[config.mk]
export PLATFORM = ihp-sg13g2
export DESIGN_NAME = mem_port_arbiter
export DESIGN_NICKNAME = d
export VERILOG_FILES = /design/src/rtl/mem_port_arbiter.sv
export SDC_FILE = /design/constraint.sdc
export NUM_CORES = 1
export LEC_CHECK = 0
export BUFFER_PORTS_ARGS = -buffer_cell sg13g2_buf_2
export CAP_MARGIN = 40
export CELL_PAD_IN_SITES_DETAIL_PLACEMENT = 1
export CELL_PAD_IN_SITES_GLOBAL_PLACEMENT = 1
export CORE_MARGIN = 20
export CORE_UTILIZATION = 21
export CTS_BUF_LIST = sg13g2_buf_8 sg13g2_buf_16
export DETAILED_ROUTE_END_ITERATION = 10
export PLACE_DENSITY_LB_ADDON = 0.1
export SLEW_MARGIN = 10
export SYNTH_ARGS = -nofsm -noshare
export SYNTH_HDL_FRONTEND = slang
export SYNTH_SLANG_ARGS = --single-unit
[constraint.sdc]
create_clock -name clk -period 3.1 [get_ports clk]
set_clock_uncertainty 0.2 [all_clocks]
set_input_delay 0.31 -clock clk [delete_from_list [all_inputs] [get_ports clk]]
set_output_delay 0.31 -clock clk [all_outputs]
set_load 0.01 [all_outputs]
[src/rtl/mem_port_arbiter.sv]
// Two-port arbiter in front of a single-port memory: registered grants, owner lock, bounded hold.
// Optional build macro MEM_ARB_RR_EN selects round-robin tie-break from IDLE (default: port 0 wins).
//
// state | meaning
// IDLE  | no owner, memory bus parked at zero
// OWN0  | port 0 owns the memory (gnt0)
// OWN1  | port 1 owns the memory (gnt1)
module mem_port_arbiter #(
   parameter int ADDR_WIDTH = 8,
   parameter int DATA_WIDTH = 8,
   parameter int MAX_HOLD   = 4
) (
   input  logic                  clk,
   input  logic                  reset,
   input  logic                  req0,
   input  logic                  req1,
   input  logic                  we0,
   input  logic                  we1,
   input  logic                  lock0,
   input  logic                  lock1,
   input  logic [ADDR_WIDTH-1:0] addr0,
   input  logic [ADDR_WIDTH-1:0] addr1,
   input  logic [DATA_WIDTH-1:0] wdata0,
   input  logic [DATA_WIDTH-1:0] wdata1,
   output logic                  gnt0,
   output logic                  gnt1,
   output logic [DATA_WIDTH-1:0] rdata0,
   output logic [DATA_WIDTH-1:0] rdata1,
   output logic [ADDR_WIDTH-1:0] mem_address,
   output logic                  mem_write_en,
   output logic [DATA_WIDTH-1:0] mem_write_data,
   input  logic [DATA_WIDTH-1:0] mem_read_data,
   output logic                  busy
);

   localparam int HOLD_W = (MAX_HOLD > 1) ? $clog2(MAX_HOLD) : 1;
   localparam logic [HOLD_W-1:0] HOLD_MAX = HOLD_W'(MAX_HOLD - 1);

   typedef enum logic [1:0] {
      IDLE = 2'd0,
      OWN0 = 2'd1,
      OWN1 = 2'd2
   } state_t;

   state_t            state;
   state_t            state_nxt;
   state_t            tie_pick;
   logic [HOLD_W-1:0] hold_cnt;
   logic [HOLD_W-1:0] hold_nxt;
   logic [HOLD_W-1:0] hold_inc;

`ifdef MEM_ARB_RR_EN
   logic last_owner;

   // Tie goes to the port that did not own the memory most recently.
   assign tie_pick = last_owner ? OWN0 : OWN1;

   always_ff @(posedge clk) begin
      if (reset) begin
         last_owner <= 1'b1;
      end else if (state_nxt == OWN0) begin
         last_owner <= 1'b0;
      end else if (state_nxt == OWN1) begin
         last_owner <= 1'b1;
      end
   end
`else
   assign tie_pick = OWN0;
`endif

   assign hold_inc = (hold_cnt == HOLD_MAX) ? hold_cnt : hold_cnt + 1'b1;

   always_ff @(posedge clk) begin
      if (reset) begin
         state    <= IDLE;
         hold_cnt <= '0;
      end else begin
         state    <= state_nxt;
         hold_cnt <= hold_nxt;
      end
   end

   // hold_nxt defaults to zero so every state change and IDLE clears the counter.
   always_comb begin
      state_nxt = state;
      hold_nxt  = '0;
      case (state)
         IDLE: begin
            if (req0 && req1) begin
               state_nxt = tie_pick;
            end else if (req0) begin
               state_nxt = OWN0;
            end else if (req1) begin
               state_nxt = OWN1;
            end
         end
         OWN0: begin
            if (!req0) begin
               state_nxt = req1 ? OWN1 : IDLE;
            end else if (!lock0 && req1 && (hold_cnt >= HOLD_MAX)) begin
               state_nxt = OWN1;
            end else begin
               hold_nxt = hold_inc;
            end
         end
         OWN1: begin
            if (!req1) begin
               state_nxt = req0 ? OWN0 : IDLE;
            end else if (!lock1 && req0 && (hold_cnt >= HOLD_MAX)) begin
               state_nxt = OWN0;
            end else begin
               hold_nxt = hold_inc;
            end
         end
         default: begin
            state_nxt = IDLE;
         end
      endcase
   end

   assign gnt0 = (state == OWN0);
   assign gnt1 = (state == OWN1);
   assign busy = gnt0 | gnt1;

   // Reset gates the write strobe so a write in flight never commits.
   assign mem_write_en = !reset && ((gnt0 && req0 && we0) || (gnt1 && req1 && we1));

   always_comb begin
      mem_address    = '0;
      mem_write_data = '0;
      if (gnt0) begin
         mem_address    = addr0;
         mem_write_data = wdata0;
      end else if (gnt1) begin
         mem_address    = addr1;
         mem_write_data = wdata1;
      end
   end

   assign rdata0 = gnt0 ? mem_read_data : '0;
   assign rdata1 = gnt1 ? mem_read_data : '0;

endmodule

==> results of run 1 <==
critical path, stage by stage (launching register included):
cell             delay, ns
sg13g2_dfrbpq_1       0.22
sg13g2_nor2b_2        0.21
sg13g2_buf_1          0.20
sg13g2_a22oi_1        0.12
sg13g2_inv_1          0.06
sg13g2_buf_2          0.09
per-stage QoR:
stage	cells	hold WS, ns	cell area (µm²)	setup slack (ns)
floorplan	88	0.09625	952.6	1.870
global placement	171	0.1171	1682	1.759
detailed placement	171	0.1206	1682	1.690
CTS	174	0.1390	1753	1.561
global route	174	0.1645	1753	1.454
finish	174	0.1392	1753	1.581
cells by family (layout without fill, tap and decap cells):
family | after synthesis | after routing | share of synthesized area
buffers and inverters | 24 | 110 | 0.1775
and+or+nand+nor | 34 | 34 | 0.3375
other | 1 | 4 | 0.007803
AOI/OAI and AO/OA | 20 | 20 | 0.2275
muxes | 2 | 2 | 0.03901
DFF | 4 | 4 | 0.2107
sequential cells by signal, summed over array words and instances (netlist names):
| register | flops |
|---|---|
| hold_cnt | 2 |
| state | 2 |
worst max-delay path by stage:
stage               startpoint                 to
finish                state[0]  mem_write_data[3]
global placement      state[0]  mem_write_data[1]
CTS                   state[0]  mem_write_data[3]
floorplan             state[0]     mem_address[0]
global route          state[0]  mem_write_data[3]
detailed placement    state[0]  mem_write_data[3]
layer usage:
| layer | track usage | vias to the layer above | wire (µm) |
|---|---|---|---|
| Metal1 | - | 455 | - |
| Metal2 | 0.1703 | 364 | 3152 |
| Metal3 | 0.06719 | 7 | 1612 |
| Metal4 | 0 | 0 | 36 |
| Metal5 | 0 | - | 0 |
cell usage in the layout, fill, tap and decap left out:
cell type         n
sg13g2_nor2b_1    4
sg13g2_nor2b_2    2
sg13g2_or2_1      1
sg13g2_nand4_1    2
sg13g2_a22oi_1   17
sg13g2_dfrbpq_1   4
sg13g2_a21oi_1    3
sg13g2_nand2_1    2
sg13g2_buf_1      6
sg13g2_tiehi      4
sg13g2_nor3_1     4
sg13g2_inv_1     18
sg13g2_and2_1    18
sg13g2_nor2_1     1
sg13g2_mux2_1     2
sg13g2_buf_8      3
sg13g2_buf_2     83
power by group:
part,internal [W],switching (W)
logic,0.0000507,0.0000471
clock network,0.0000707,0.0000184
registers,0.0000741,0.00000242
total,0.000196,0.0000679
synthesized netlist by cell type:
cell type / count / area [µm²]
sg13g2_nor3_1: 4 / 36.29
sg13g2_or2_1: 1 / 9.072
sg13g2_buf_4: 1 / 14.52
sg13g2_nor2b_2: 2 / 25.40
sg13g2_tiehi: 1 / 7.258
sg13g2_nand2_1: 2 / 14.52
sg13g2_dfrbpq_1: 4 / 196.0
sg13g2_buf_1: 4 / 29.03
sg13g2_mux2_1: 2 / 36.29
sg13g2_nand4_1: 2 / 21.77
sg13g2_nor2_1: 1 / 7.258
sg13g2_and2_1: 18 / 163.3
sg13g2_inv_1: 18 / 97.98
sg13g2_nor2b_1: 4 / 36.29
sg13g2_a21oi_1: 3 / 27.22
sg13g2_a22oi_1: 17 / 184.4
sg13g2_buf_8: 1 / 23.59
layout make-up:
class	count	area share
clock buffer	3	0.04037
inverter	18	0.05590
multi-input combinational	56	0.3209
sequential	4	0.1118
tie	4	0.01656
timing repair buffer	89	0.4545
==> flow_summary.html, run 1 <==
<table>
<tr><th>Metric</th><th>Value</th></tr>
<tr><th colspan="2">Clock network</th></tr>
<tr><td>TritonCTS clock tree</td><td>built</td></tr>
<tr><td>Largest buffer count on any clock path</td><td>2</td></tr>
<tr><td>Number of levels in the clock H-tree</td><td>1</td></tr>
<tr><td>Quantity of gates resized following cts</td><td>0</td></tr>
<tr><td>Hold buffer count at CTS</td><td>0</td></tr>
<tr><td>Postcts setup bufs</td><td>0</td></tr>
<tr><td>Clock transition at the register clock pins on the worst setup and hold paths after CTS</td><td>0.02 ns</td></tr>
<tr><td>CTS buffer count</td><td>3</td></tr>
<tr><td>Insertion delay of the later-clocked pin in the worst-skew pair</td><td>about 0.12 ns</td></tr>
<tr><td>Clock root buffer</td><td>sg13g2_buf_8</td></tr>
<tr><td>TritonCTS sink count</td><td>4</td></tr>
<tr><th colspan="2">Timing</th></tr>
<tr><td>Pins over their fanout limit</td><td>0</td></tr>
<tr><td>Final Critical Period</td><td>1.519 ns</td></tr>
<tr><td>Final Setup Violations</td><td>0</td></tr>
<tr><td>Unrepaired setup endpoints after global routing</td><td>no</td></tr>
<tr><td>Maximum clock rate</td><td>roughly 0.66 GHz</td></tr>
<tr><td>Final number of hold-violating endpoints</td><td>0</td></tr>
<tr><td>Worst slew margin relative to its limit</td><td>0.9143</td></tr>
<tr><td>Worst-Margin Slew</td><td>0.2148 ns</td></tr>
<tr><td>Number of pins with negative max-slew slack in the final report</td><td>0</td></tr>
<tr><td>Aggregate negative setup slack</td><td>0 ns</td></tr>
<tr><td>Fraction of the cycle the final worst path needs</td><td>0.4900</td></tr>
<tr><th colspan="2">Synthesis</th></tr>
<tr><td>Seq/Total Area, Yosys</td><td>0.2107</td></tr>
<tr><td>Number of distinct standard cells referenced by the synthesized netlist</td><td>17</td></tr>
<tr><td>Register bit total from synthesis</td><td>4</td></tr>
<tr><td>Count of yosys warnings during synthesis</td><td>1</td></tr>
<tr><td>Netlist area before placement</td><td>930.8 µm²</td></tr>
<tr><td>Mean area per synthesized cell</td><td>10.95 µm²</td></tr>
<tr><td>Gate count of the mapped netlist</td><td>85</td></tr>
<tr><th colspan="2">Route</th></tr>
<tr><td>Starting DRT DRC Count</td><td>23</td></tr>
<tr><td>Mean routed wirelength per cell</td><td>27.59 µm</td></tr>
<tr><td>Final Routed Wirelength</td><td>about 4800 µm</td></tr>
<tr><td>Number of vias per cell after detailed routing</td><td>4.747</td></tr>
<tr><td>Via count</td><td>826</td></tr>
<tr><td>Number of nets with antenna violations after routing</td><td>0</td></tr>
<tr><td>Number of search-and-repair iterations in the first detailed-routing pass</td><td>4</td></tr>
<tr><td>Residual DRC count</td><td>0</td></tr>
<tr><th colspan="2">Power and ir drop</th></tr>
<tr><td>P per Cell Area</td><td>150.4 mW/mm²</td></tr>
<tr><td>Max VDD drop</td><td>0.002185 V</td></tr>
<tr><td>Leakage dissipation</td><td>131.8 nW</td></tr>
<tr><td>Post-layout power</td><td>0.0002636 W</td></tr>
<tr><th colspan="2">Finish</th></tr>
<tr><td>Antenna fix cells</td><td>0</td></tr>
<tr><td>Fill cell total of the finished layout</td><td>~330</td></tr>
<tr><td>Area growth from synthesis to layout</td><td>88.30%</td></tr>
<tr><td>Fraction of final layout cells sized beyond drive strength 1</td><td>0.5057</td></tr>
<tr><td>Register area</td><td>196.0 µm²</td></tr>
<tr><td>Multi-input gate area in the final layout</td><td>562.5 µm²</td></tr>
<tr><td>Utilization after layout</td><td>0.4375</td></tr>
<tr><td>Final Net Count</td><td>224</td></tr>
<tr><th colspan="2">Placed design</th></tr>
<tr><td>Hpwl dp</td><td>4296 µm</td></tr>
<tr><td>Count of buffers from port buffering</td><td>83</td></tr>
<tr><td>RePlAce Congestion</td><td>0.4779</td></tr>
<tr><th colspan="2">Global route</th></tr>
<tr><td>Overflow left after global routing</td><td>0</td></tr>
<tr><td>Global-route wire length before repair</td><td>6624 µm</td></tr>
<tr><td>Largest net degree at the start of global routing</td><td>9</td></tr>
<tr><td>Via count of the first global-routing pass</td><td>835</td></tr>
<tr><td>Antenna violations before repair</td><td>0</td></tr>
<tr><td>GRT Util Overall</td><td>0.05591</td></tr>
<tr><th colspan="2">Floorplanning</th></tr>
<tr><td>Overall die height</td><td>106.6 µm</td></tr>
<tr><td>Core region area</td><td>0.004006 mm²</td></tr>
<tr><td>Horiz. Die Dim</td><td>106.6 µm</td></tr>
<tr><td>Core Rows</td><td>16</td></tr>
<tr><td>Die area</td><td>0.01136 mm²</td></tr>
<tr><td>Tapcell count</td><td>0</td></tr>
<tr><td>IO Count</td><td>84</td></tr>
<tr><td>Initial standard-cell utilization of the core</td><td>0.2323</td></tr>
<tr><th colspan="2">Setup path</th></tr>
<tr><td>R2R setup slack</td><td>1.90 ns</td></tr>
<tr><td>Launching point of the worst reg2reg path</td><td>state[0]</td></tr>
<tr><td>Data required, critical path</td><td>approximately 2.6 ns</td></tr>
<tr><td>Capturing point of the worst reg2reg path</td><td>state[1]</td></tr>
<tr><td>Crit start category</td><td>register</td></tr>
<tr><td>Reg2reg path depth</td><td>4</td></tr>
<tr><td>Maximum fanout along the worst path</td><td>8</td></tr>
<tr><td>Critical path start-end classification</td><td>reg -&gt; out</td></tr>
<tr><td>Critical path arrival</td><td>1.01 ns</td></tr>
<tr><td>Critical path capture point type</td><td>output port</td></tr>
<tr><th colspan="2">Min path</th></tr>
<tr><td>Hold WC Path Type</td><td>reg -&gt; reg</td></tr>
<tr><td>End point of the worst hold path</td><td>hold_cnt[1]</td></tr>
<tr><td>Hold Crit Depth</td><td>2</td></tr>
<tr><td>Startpoint of the lowest-slack hold path</td><td>hold_cnt[1]</td></tr>
<tr><th colspan="2">Job</th></tr>
<tr><td>Number of max-cap violations</td><td>0</td></tr>
<tr><th colspan="2">Outcome</th></tr>
<tr><td>Status</td><td>finished clean</td></tr>
</table>
No activity file was read; power rests on OpenSTA's default activity.
==> run 2, diff against run 1 <==
--- a/config.mk
+++ b/config.mk
@@ -10,7 +10,7 @@
 export CELL_PAD_IN_SITES_DETAIL_PLACEMENT = 1
 export CELL_PAD_IN_SITES_GLOBAL_PLACEMENT = 1
 export CORE_MARGIN = 20
-export CORE_UTILIZATION = 21
+export CORE_UTILIZATION = 18
 export CTS_BUF_LIST = sg13g2_buf_8 sg13g2_buf_16
 export DETAILED_ROUTE_END_ITERATION = 10
 export PLACE_DENSITY_LB_ADDON = 0.1
==> constraint.sdc (replaced) <==
create_clock -name clk -period 1.3 [get_ports clk]
set_clock_uncertainty 0.2 [all_clocks]
set_input_delay 0.13 -clock clk [delete_from_list [all_inputs] [get_ports clk]]
set_output_delay 0.13 -clock clk [all_outputs]
set_load 0.01 [all_outputs]
==> run 2 against run 1 <==
Clock power up 140%; wire length down 3.1%; final area up 3.5%; highest routed layer unchanged; combinational power rose to 2.5 times the previous value; the run now ends with negative hold slack unresolved; final cell count up 3.4%.
==> flow_summary.html, run 2 (same netlist as run 1, synthesis figures left out) <==
<table>
<tr><th>Metric</th><th>Value</th></tr>
<tr><th colspan="2">Setup path</th></tr>
<tr><td>Critical path arrival</td><td>0.89 ns</td></tr>
<tr><td>Crit path buf inv count</td><td>4</td></tr>
<tr><td>Family with the most delay on the worst path</td><td>buffers and inverters</td></tr>
<tr><td>Critical path capture point type</td><td>output port</td></tr>
<tr><td>Cell type with the highest occurrence count on the critical path</td><td>sg13g2_buf_2</td></tr>
<tr><td>Critical Path, Cell by Cell</td><td>nor2b_2, buf_2, buf_1, a22oi_1, inv_1, buf_2</td></tr>
<tr><td>Standard cell with the maximum stage delay on the critical path</td><td>sg13g2_dfrbpq_2</td></tr>
<tr><td>Critical path start-end classification</td><td>reg -&gt; out</td></tr>
<tr><td>Maximum fanout along the worst path</td><td>6</td></tr>
<tr><td>Data required, critical path</td><td>0.97 ns</td></tr>
<tr><td>Crit start category</td><td>register</td></tr>
<tr><td>Critical Path Max Stage Delay</td><td>approximately 0.2 ns</td></tr>
<tr><th colspan="2">Finish</th></tr>
<tr><td>Fill cell total of the finished layout</td><td>403</td></tr>
<tr><td>Most common library cell in the layout ignoring fill and taps</td><td>sg13g2_buf_2</td></tr>
<tr><td>Largest regs</td><td>hold_cnt (2), state (2)</td></tr>
<tr><td>Final Net Count</td><td>230</td></tr>
<tr><td>Commonest non-fill, non-tap cells in the layout</td><td>sg13g2_buf_2, sg13g2_inv_1, sg13g2_and2_1, sg13g2_a22oi_1</td></tr>
<tr><td>Fraction of final layout cells sized beyond drive strength 1</td><td>0.5444</td></tr>
<tr><td>Area growth from synthesis to layout</td><td>94.93%</td></tr>
<tr><td>Antenna fix cells</td><td>0</td></tr>
<tr><th colspan="2">Route</th></tr>
<tr><td>Final Routed Wirelength</td><td>roughly 4700 µm</td></tr>
<tr><td>Starting DRT DRC Count</td><td>22</td></tr>
<tr><td>Number of vias per cell after detailed routing</td><td>4.783</td></tr>
<tr><td>Number of search-and-repair iterations in the first detailed-routing pass</td><td>4</td></tr>
<tr><td>Residual DRC count</td><td>0</td></tr>
<tr><td>Number of nets with antenna violations after routing</td><td>0</td></tr>
<tr><td>Mean routed wirelength per cell</td><td>25.84 µm</td></tr>
<tr><td>Via count</td><td>861</td></tr>
<tr><th colspan="2">Clock network</th></tr>
<tr><td>Clock transition at the register clock pins on the worst setup and hold paths after CTS</td><td>approximately 0.02 ns</td></tr>
<tr><td>TritonCTS sink count</td><td>4</td></tr>
<tr><td>TritonCTS clock tree</td><td>built</td></tr>
<tr><td>Clock root buffer</td><td>sg13g2_buf_8</td></tr>
<tr><td>Number of levels in the clock H-tree</td><td>1</td></tr>
<tr><td>Hold buffer count at CTS</td><td>0</td></tr>
<tr><td>Insertion delay of the later-clocked pin in the worst-skew pair</td><td>0.12 ns</td></tr>
<tr><td>CTS buffer count</td><td>3</td></tr>
<tr><td>Largest buffer count on any clock path</td><td>2</td></tr>
<tr><th colspan="2">Floorplanning</th></tr>
<tr><td>IO Count</td><td>84</td></tr>
<tr><td>Initial standard-cell utilization of the core</td><td>0.1913</td></tr>
<tr><td>Die area</td><td>roughly 0.013 mm²</td></tr>
<tr><td>Core Rows</td><td>18</td></tr>
<tr><td>Core region area</td><td>0.004866 mm²</td></tr>
<tr><td>Overall die height</td><td>111.9 µm</td></tr>
<tr><td>Horiz. Die Dim</td><td>~110 µm</td></tr>
<tr><td>Tapcell count</td><td>0</td></tr>
<tr><th colspan="2">Power and ir drop</th></tr>
<tr><td>Seq pwr share</td><td>0.286</td></tr>
<tr><td>Clock share of power</td><td>0.331</td></tr>
<tr><td>Post-layout power</td><td>0.0006415 W</td></tr>
<tr><td>Leakage dissipation</td><td>roughly 180 nW</td></tr>
<tr><td>Share of total power consumed by net switching</td><td>0.2550</td></tr>
<tr><td>Logic gate share of total power</td><td>0.384</td></tr>
<tr><td>Switching pwr</td><td>0.0001636 W</td></tr>
<tr><td>P per Cell Area</td><td>353.6 mW/mm²</td></tr>
<tr><td>Cell-internal power</td><td>0.0004777 W</td></tr>
<tr><td>Max VDD drop</td><td>0.004623 V</td></tr>
<tr><th colspan="2">Timing</th></tr>
<tr><td>Minimum hold slack</td><td>-0.005925 ns</td></tr>
<tr><td>Number of pins with negative max-slew slack in the final report</td><td>0</td></tr>
<tr><td>Worst slew margin relative to its limit</td><td>0.9143</td></tr>
<tr><td>Final number of hold-violating endpoints</td><td>2</td></tr>
<tr><td>Worst-Margin Slew</td><td>0.2148 ns</td></tr>
<tr><td>Aggregate negative setup slack</td><td>0 ns</td></tr>
<tr><td>Final Setup Violations</td><td>0</td></tr>
<tr><td>Maximum clock rate</td><td>0.8180 GHz</td></tr>
<tr><td>Pins over their fanout limit</td><td>0</td></tr>
<tr><td>Final Critical Period</td><td>1.223 ns</td></tr>
<tr><td>Fraction of the cycle the final worst path needs</td><td>0.9404</td></tr>
<tr><td>Unrepaired setup endpoints after global routing</td><td>no</td></tr>
<tr><th colspan="2">Job</th></tr>
<tr><td>Number of max-cap violations</td><td>0</td></tr>
<tr><th colspan="2">Global route</th></tr>
<tr><td>Antenna violations before repair</td><td>0</td></tr>
<tr><td>Overflow left after global routing</td><td>0</td></tr>
<tr><td>Via count of the first global-routing pass</td><td>~900</td></tr>
<tr><td>Global-route wire length before repair</td><td>6552 µm</td></tr>
<tr><td>GRT Util Overall</td><td>0.04979</td></tr>
<tr><td>Largest net degree at the start of global routing</td><td>9</td></tr>
<tr><th colspan="2">Outcome</th></tr>
<tr><td>Status</td><td>complete, but fails checks</td></tr>
<tr><td>Failing checks</td><td>negative hold slack</td></tr>
<tr><th colspan="2">Placed design</th></tr>
<tr><td>RePlAce Congestion</td><td>0.5639</td></tr>
<tr><td>Count of buffers from port buffering</td><td>83</td></tr>
<tr><td>Hpwl dp</td><td>4250 µm</td></tr>
<tr><th colspan="2">Min path</th></tr>
<tr><td>Hold WC Path Type</td><td>in -&gt; reg</td></tr>
</table>
==> run 2: changes by cell type in the layout (fill, tap and decap cells not counted), sizes merged <==
cell,delta
buf,+6
==> run 2: path summary, 6_finish.rpt <==
kind                    endpoint         from  cells after the start  slack [ns]
setup reg to reg        state[1]     state[0]                      5        0.13
hold reg to reg      hold_cnt[1]  hold_cnt[1]                      2        0.12
hold / removal       hold_cnt[0]        reset                      2      -0.006
setup / recovery  mem_address[7]     state[0]                      6        0.08
==> run 2: power by group through the flow <==
stage                     registers [W]  clock network, W  logic, W
after floorplan                0.000182                 0  0.000110
after global placement         0.000183                 0  0.000236
after detailed placement       0.000183                 0  0.000241
after CTS                      0.000182          0.000214  0.000247
after global routing           0.000184          0.000220  0.000269
final                          0.000183          0.000212  0.000246
==> run 2: per-stage QoR <==
stage / util / cell area (µm²) / setup slack, ns / cells
floorplan: - / 952.6 / 0.1986 / 88
global placement: 0.3516 / 1711 / 0.09083 / 175
detailed placement: 0.3516 / 1711 / 0.05327 / 175
CTS: 0.3710 / 1805 / 0.01560 / 180
global route: 0.3729 / 1814 / 0.004328 / 180
finish: 0.3729 / 1814 / 0.07743 / 180
==> run 2: final cells by class <==
class	count	area [µm²]	area share
Timing Repair Buffer	95	856.4	0.4720
Multi-Input combinational cell	56	562.5	0.3100
Sequential cell	4	197.8	0.1090
Inverter	18	97.98	0.05400
Clock buffer	3	70.76	0.03900
Tie cell	4	29.03	0.01600
==> run 2: routing by layer <==
layer / routed length [µm] / global-route usage / up-vias
Metal4: 29 / 0 / 0
Metal5: 0 / 0 / -
Metal1: - / - / 468
Metal3: 1844 / 0.06750 / 7
Metal2: 2777 / 0.1421 / 386
==> run 2: what timing repair did <==
item / in CTS / in global routing
resized for setup: 3 / 5
setup buffers: 2 / 0
setup endpoints to repair: 19 / 27
pin swaps: 0 / 0
==> run 3, diff against run 2 <==
--- a/config.mk
+++ b/config.mk
@@ -13,8 +13,8 @@
 export CORE_UTILIZATION = 18
 export CTS_BUF_LIST = sg13g2_buf_8 sg13g2_buf_16
 export DETAILED_ROUTE_END_ITERATION = 10
-export PLACE_DENSITY_LB_ADDON = 0.1
-export SLEW_MARGIN = 10
+export PLACE_DENSITY = 0.83
+export SLEW_MARGIN = 20
 export SYNTH_ARGS = -nofsm -noshare
 export SYNTH_HDL_FRONTEND = slang
 export SYNTH_SLANG_ARGS = --single-unit
==> run 3 against run 2 <==
Register-to-register slack worse by 0.02 ns; setup slack worse by 0.023 ns; the flow still finishes with violations (negative hold slack); via count down 2.8%; total power up 1.5%; first-iteration DRC count up 110%; core utilization up 0.82 points; flip-flop and latch count unchanged; largest cell class unchanged; critical endpoint is now rdata0[6].
==> flow_summary.html, run 3 (same netlist as run 1, synthesis figures left out) <==
<table>
<tr><th>Metric</th><th>Value</th></tr>
<tr><th colspan="2">Clock network</th></tr>
<tr><td>TritonCTS clock tree</td><td>built</td></tr>
<tr><td>Insertion delay of the later-clocked pin in the worst-skew pair</td><td>0.12 ns</td></tr>
<tr><td>CTS buffer count</td><td>3</td></tr>
<tr><td>TritonCTS sink count</td><td>4</td></tr>
<tr><td>Clock transition at the register clock pins on the worst setup and hold paths after CTS</td><td>roughly 0.02 ns</td></tr>
<tr><td>Largest buffer count on any clock path</td><td>2</td></tr>
<tr><td>Number of levels in the clock H-tree</td><td>1</td></tr>
<tr><td>Clock root buffer</td><td>sg13g2_buf_8</td></tr>
<tr><th colspan="2">Route</th></tr>
<tr><td>Number of search-and-repair iterations in the first detailed-routing pass</td><td>3</td></tr>
<tr><td>Final Routed Wirelength</td><td>~4800 µm</td></tr>
<tr><td>Via count</td><td>837</td></tr>
<tr><td>Uppermost layer routed</td><td>Metal3</td></tr>
<tr><td>Number of vias per cell after detailed routing</td><td>4.624</td></tr>
<tr><td>Total length of routed Metal3 wires</td><td>1826 µm</td></tr>
<tr><td>Number of nets with antenna violations after routing</td><td>0</td></tr>
<tr><td>Mean routed wirelength per cell</td><td>26.60 µm</td></tr>
<tr><td>Residual DRC count</td><td>0</td></tr>
<tr><td>Starting DRT DRC Count</td><td>47</td></tr>
<tr><td>Metal2 wire length</td><td>2989 µm</td></tr>
<tr><td>Metal4 Wirelength</td><td>0 µm</td></tr>
<tr><th colspan="2">Finish</th></tr>
<tr><td>Final Net Count</td><td>231</td></tr>
<tr><td>Commonest non-fill, non-tap cells in the layout</td><td>sg13g2_buf_2, sg13g2_inv_1, sg13g2_and2_1, sg13g2_a22oi_1, sg13g2_buf_1</td></tr>
<tr><td>Fraction of final layout cells sized beyond drive strength 1</td><td>0.5304</td></tr>
<tr><td>Non-Filler Cell Area, Final</td><td>0.001854 mm²</td></tr>
<tr><td>Area growth from synthesis to layout</td><td>99.22%</td></tr>
<tr><td>Non-filler instance count after layout</td><td>181</td></tr>
<tr><td>Largest regs</td><td>hold_cnt (2), state (2)</td></tr>
<tr><td>Most common library cell in the layout ignoring fill and taps</td><td>sg13g2_buf_2</td></tr>
<tr><td>Antenna fix cells</td><td>0</td></tr>
<tr><th colspan="2">Timing</th></tr>
<tr><td>Worst-Margin Slew</td><td>0.2127 ns</td></tr>
<tr><td>Worst setup margin</td><td>0.05427 ns</td></tr>
<tr><td>Worst slew margin relative to its limit</td><td>0.9152</td></tr>
<tr><td>Final number of hold-violating endpoints</td><td>1</td></tr>
<tr><td>Final Setup Violations</td><td>0</td></tr>
<tr><td>Fraction of the cycle the final worst path needs</td><td>0.9583</td></tr>
<tr><td>Final Critical Period</td><td>1.246 ns</td></tr>
<tr><td>Number of pins with negative max-slew slack in the final report</td><td>0</td></tr>
<tr><td>Pins over their fanout limit</td><td>0</td></tr>
<tr><td>Unrepaired setup endpoints after global routing</td><td>yes</td></tr>
<tr><td>Maximum clock rate</td><td>0.8027 GHz</td></tr>
<tr><td>Minimum hold slack</td><td>-0.0001639 ns</td></tr>
<tr><th colspan="2">Floorplanning</th></tr>
<tr><td>IO Count</td><td>84</td></tr>
<tr><td>Die area</td><td>0.01252 mm²</td></tr>
<tr><td>Overall die height</td><td>~110 µm</td></tr>
<tr><td>Horiz. Die Dim</td><td>111.9 µm</td></tr>
<tr><td>Initial standard-cell utilization of the core</td><td>0.1913</td></tr>
<tr><td>Core region area</td><td>0.004866 mm²</td></tr>
<tr><td>Core Rows</td><td>18</td></tr>
<tr><td>Tapcell count</td><td>0</td></tr>
<tr><th colspan="2">Placed design</th></tr>
<tr><td>Hpwl dp</td><td>4256 µm</td></tr>
<tr><td>Count of buffers from port buffering</td><td>83</td></tr>
<tr><td>Post-place instance area</td><td>0.001729 mm²</td></tr>
<tr><td>Dpl ws</td><td>0.08949 ns</td></tr>
<tr><td>RePlAce Congestion</td><td>0.6020</td></tr>
<tr><td>Placed Cells</td><td>~170</td></tr>
<tr><th colspan="2">Setup path</th></tr>
<tr><td>Critical path arrival</td><td>0.92 ns</td></tr>
<tr><td>Crit start category</td><td>register</td></tr>
<tr><td>Maximum fanout along the worst path</td><td>8</td></tr>
<tr><td>Critical path capture point type</td><td>output port</td></tr>
<tr><td>Reg2reg path depth</td><td>5</td></tr>
<tr><td>Data required, critical path</td><td>0.97 ns</td></tr>
<tr><td>Critical path start-end classification</td><td>reg -&gt; out</td></tr>
<tr><th colspan="2">Outcome</th></tr>
<tr><td>Status</td><td>complete, but fails checks</td></tr>
<tr><td>Failing checks</td><td>negative hold slack</td></tr>
<tr><th colspan="2">Power and ir drop</th></tr>
<tr><td>Leakage dissipation</td><td>about 180 nW</td></tr>
<tr><td>P per Cell Area</td><td>351.1 mW/mm²</td></tr>
<tr><td>Max VDD drop</td><td>0.005613 V</td></tr>
<tr><td>Post-layout power</td><td>0.0006511 W</td></tr>
<tr><th colspan="2">Global route</th></tr>
<tr><td>Largest net degree at the start of global routing</td><td>9</td></tr>
<tr><td>Via count of the first global-routing pass</td><td>854</td></tr>
<tr><td>GRT Util Overall</td><td>0.05079</td></tr>
<tr><td>Antenna violations before repair</td><td>0</td></tr>
<tr><td>Global-route wire length before repair</td><td>6667 µm</td></tr>
<tr><td>Overflow left after global routing</td><td>0</td></tr>
<tr><th colspan="2">Min path</th></tr>
<tr><td>Hold Crit Depth</td><td>2</td></tr>
<tr><td>Hold WC Path Type</td><td>in -&gt; reg</td></tr>
<tr><th colspan="2">Job</th></tr>
<tr><td>Number of max-cap violations</td><td>0</td></tr>
</table>
-- run 3: routing by layer --
metal,up-vias,GRT usage
Metal2,365,0.1448
Metal1,472,-
Metal5,-,0
Metal3,0,0.06895
Metal4,0,0
-- run 3: path summary, 6_finish.rpt --
path	startpoint	end	slack (ns)
worst max-delay path	state[0]	rdata0[6]	0.05
worst min-delay path	reset	hold_cnt[1]	-0.0002
worst max register to register	state[0]	state[1]	0.11
worst min register to register	hold_cnt[1]	hold_cnt[0]	0.13
-- run 3: timing repair --
action	4_1_cts	5_1_grt
setup endpoints to repair	18	22
resized for setup	2	4
setup buffers	2	3
hold buffers	0	0
-- run 3: per-stage QoR --
step           hold WS [ns]  TNS (ns)  utilization
6_report         -0.0001639         0       0.3811
5_1_grt            0.008628  -0.07652       0.3811
4_1_cts           0.0004945         0       0.3743
3_5_place_dp         0.1188         0       0.3553
3_3_place_gp         0.1162         0       0.3553
2_1_floorplan      -0.01128         0            -
-- run 3: final cells by class --
type                            count  area, µm²
Clock buffer                        3      70.76
Fill cell                         404       3012
Inverter                           18      97.98
Multi-Input combinational cell     56      562.5
Sequential cell                     4      199.6
Tie cell                            4      29.03
Timing Repair Buffer               96      894.5
-- run 3: critical path, cell delays in order, from the launching register on --
cell and delay [ns]:
sg13g2_dfrbpq_2 0.21, sg13g2_nor2b_2 0.16, sg13g2_buf_4 0.14, sg13g2_buf_4 0.12, sg13g2_and2_1 0.09, sg13g2_buf_2 0.08
-- run 3: power by group --
part           total [W]  internal, W  switching [W]
Clock           0.000210     0.000169      0.0000416
Combinational   0.000256     0.000139       0.000118
Sequential      0.000185     0.000178     0.00000611
Total           0.000651     0.000485       0.000165
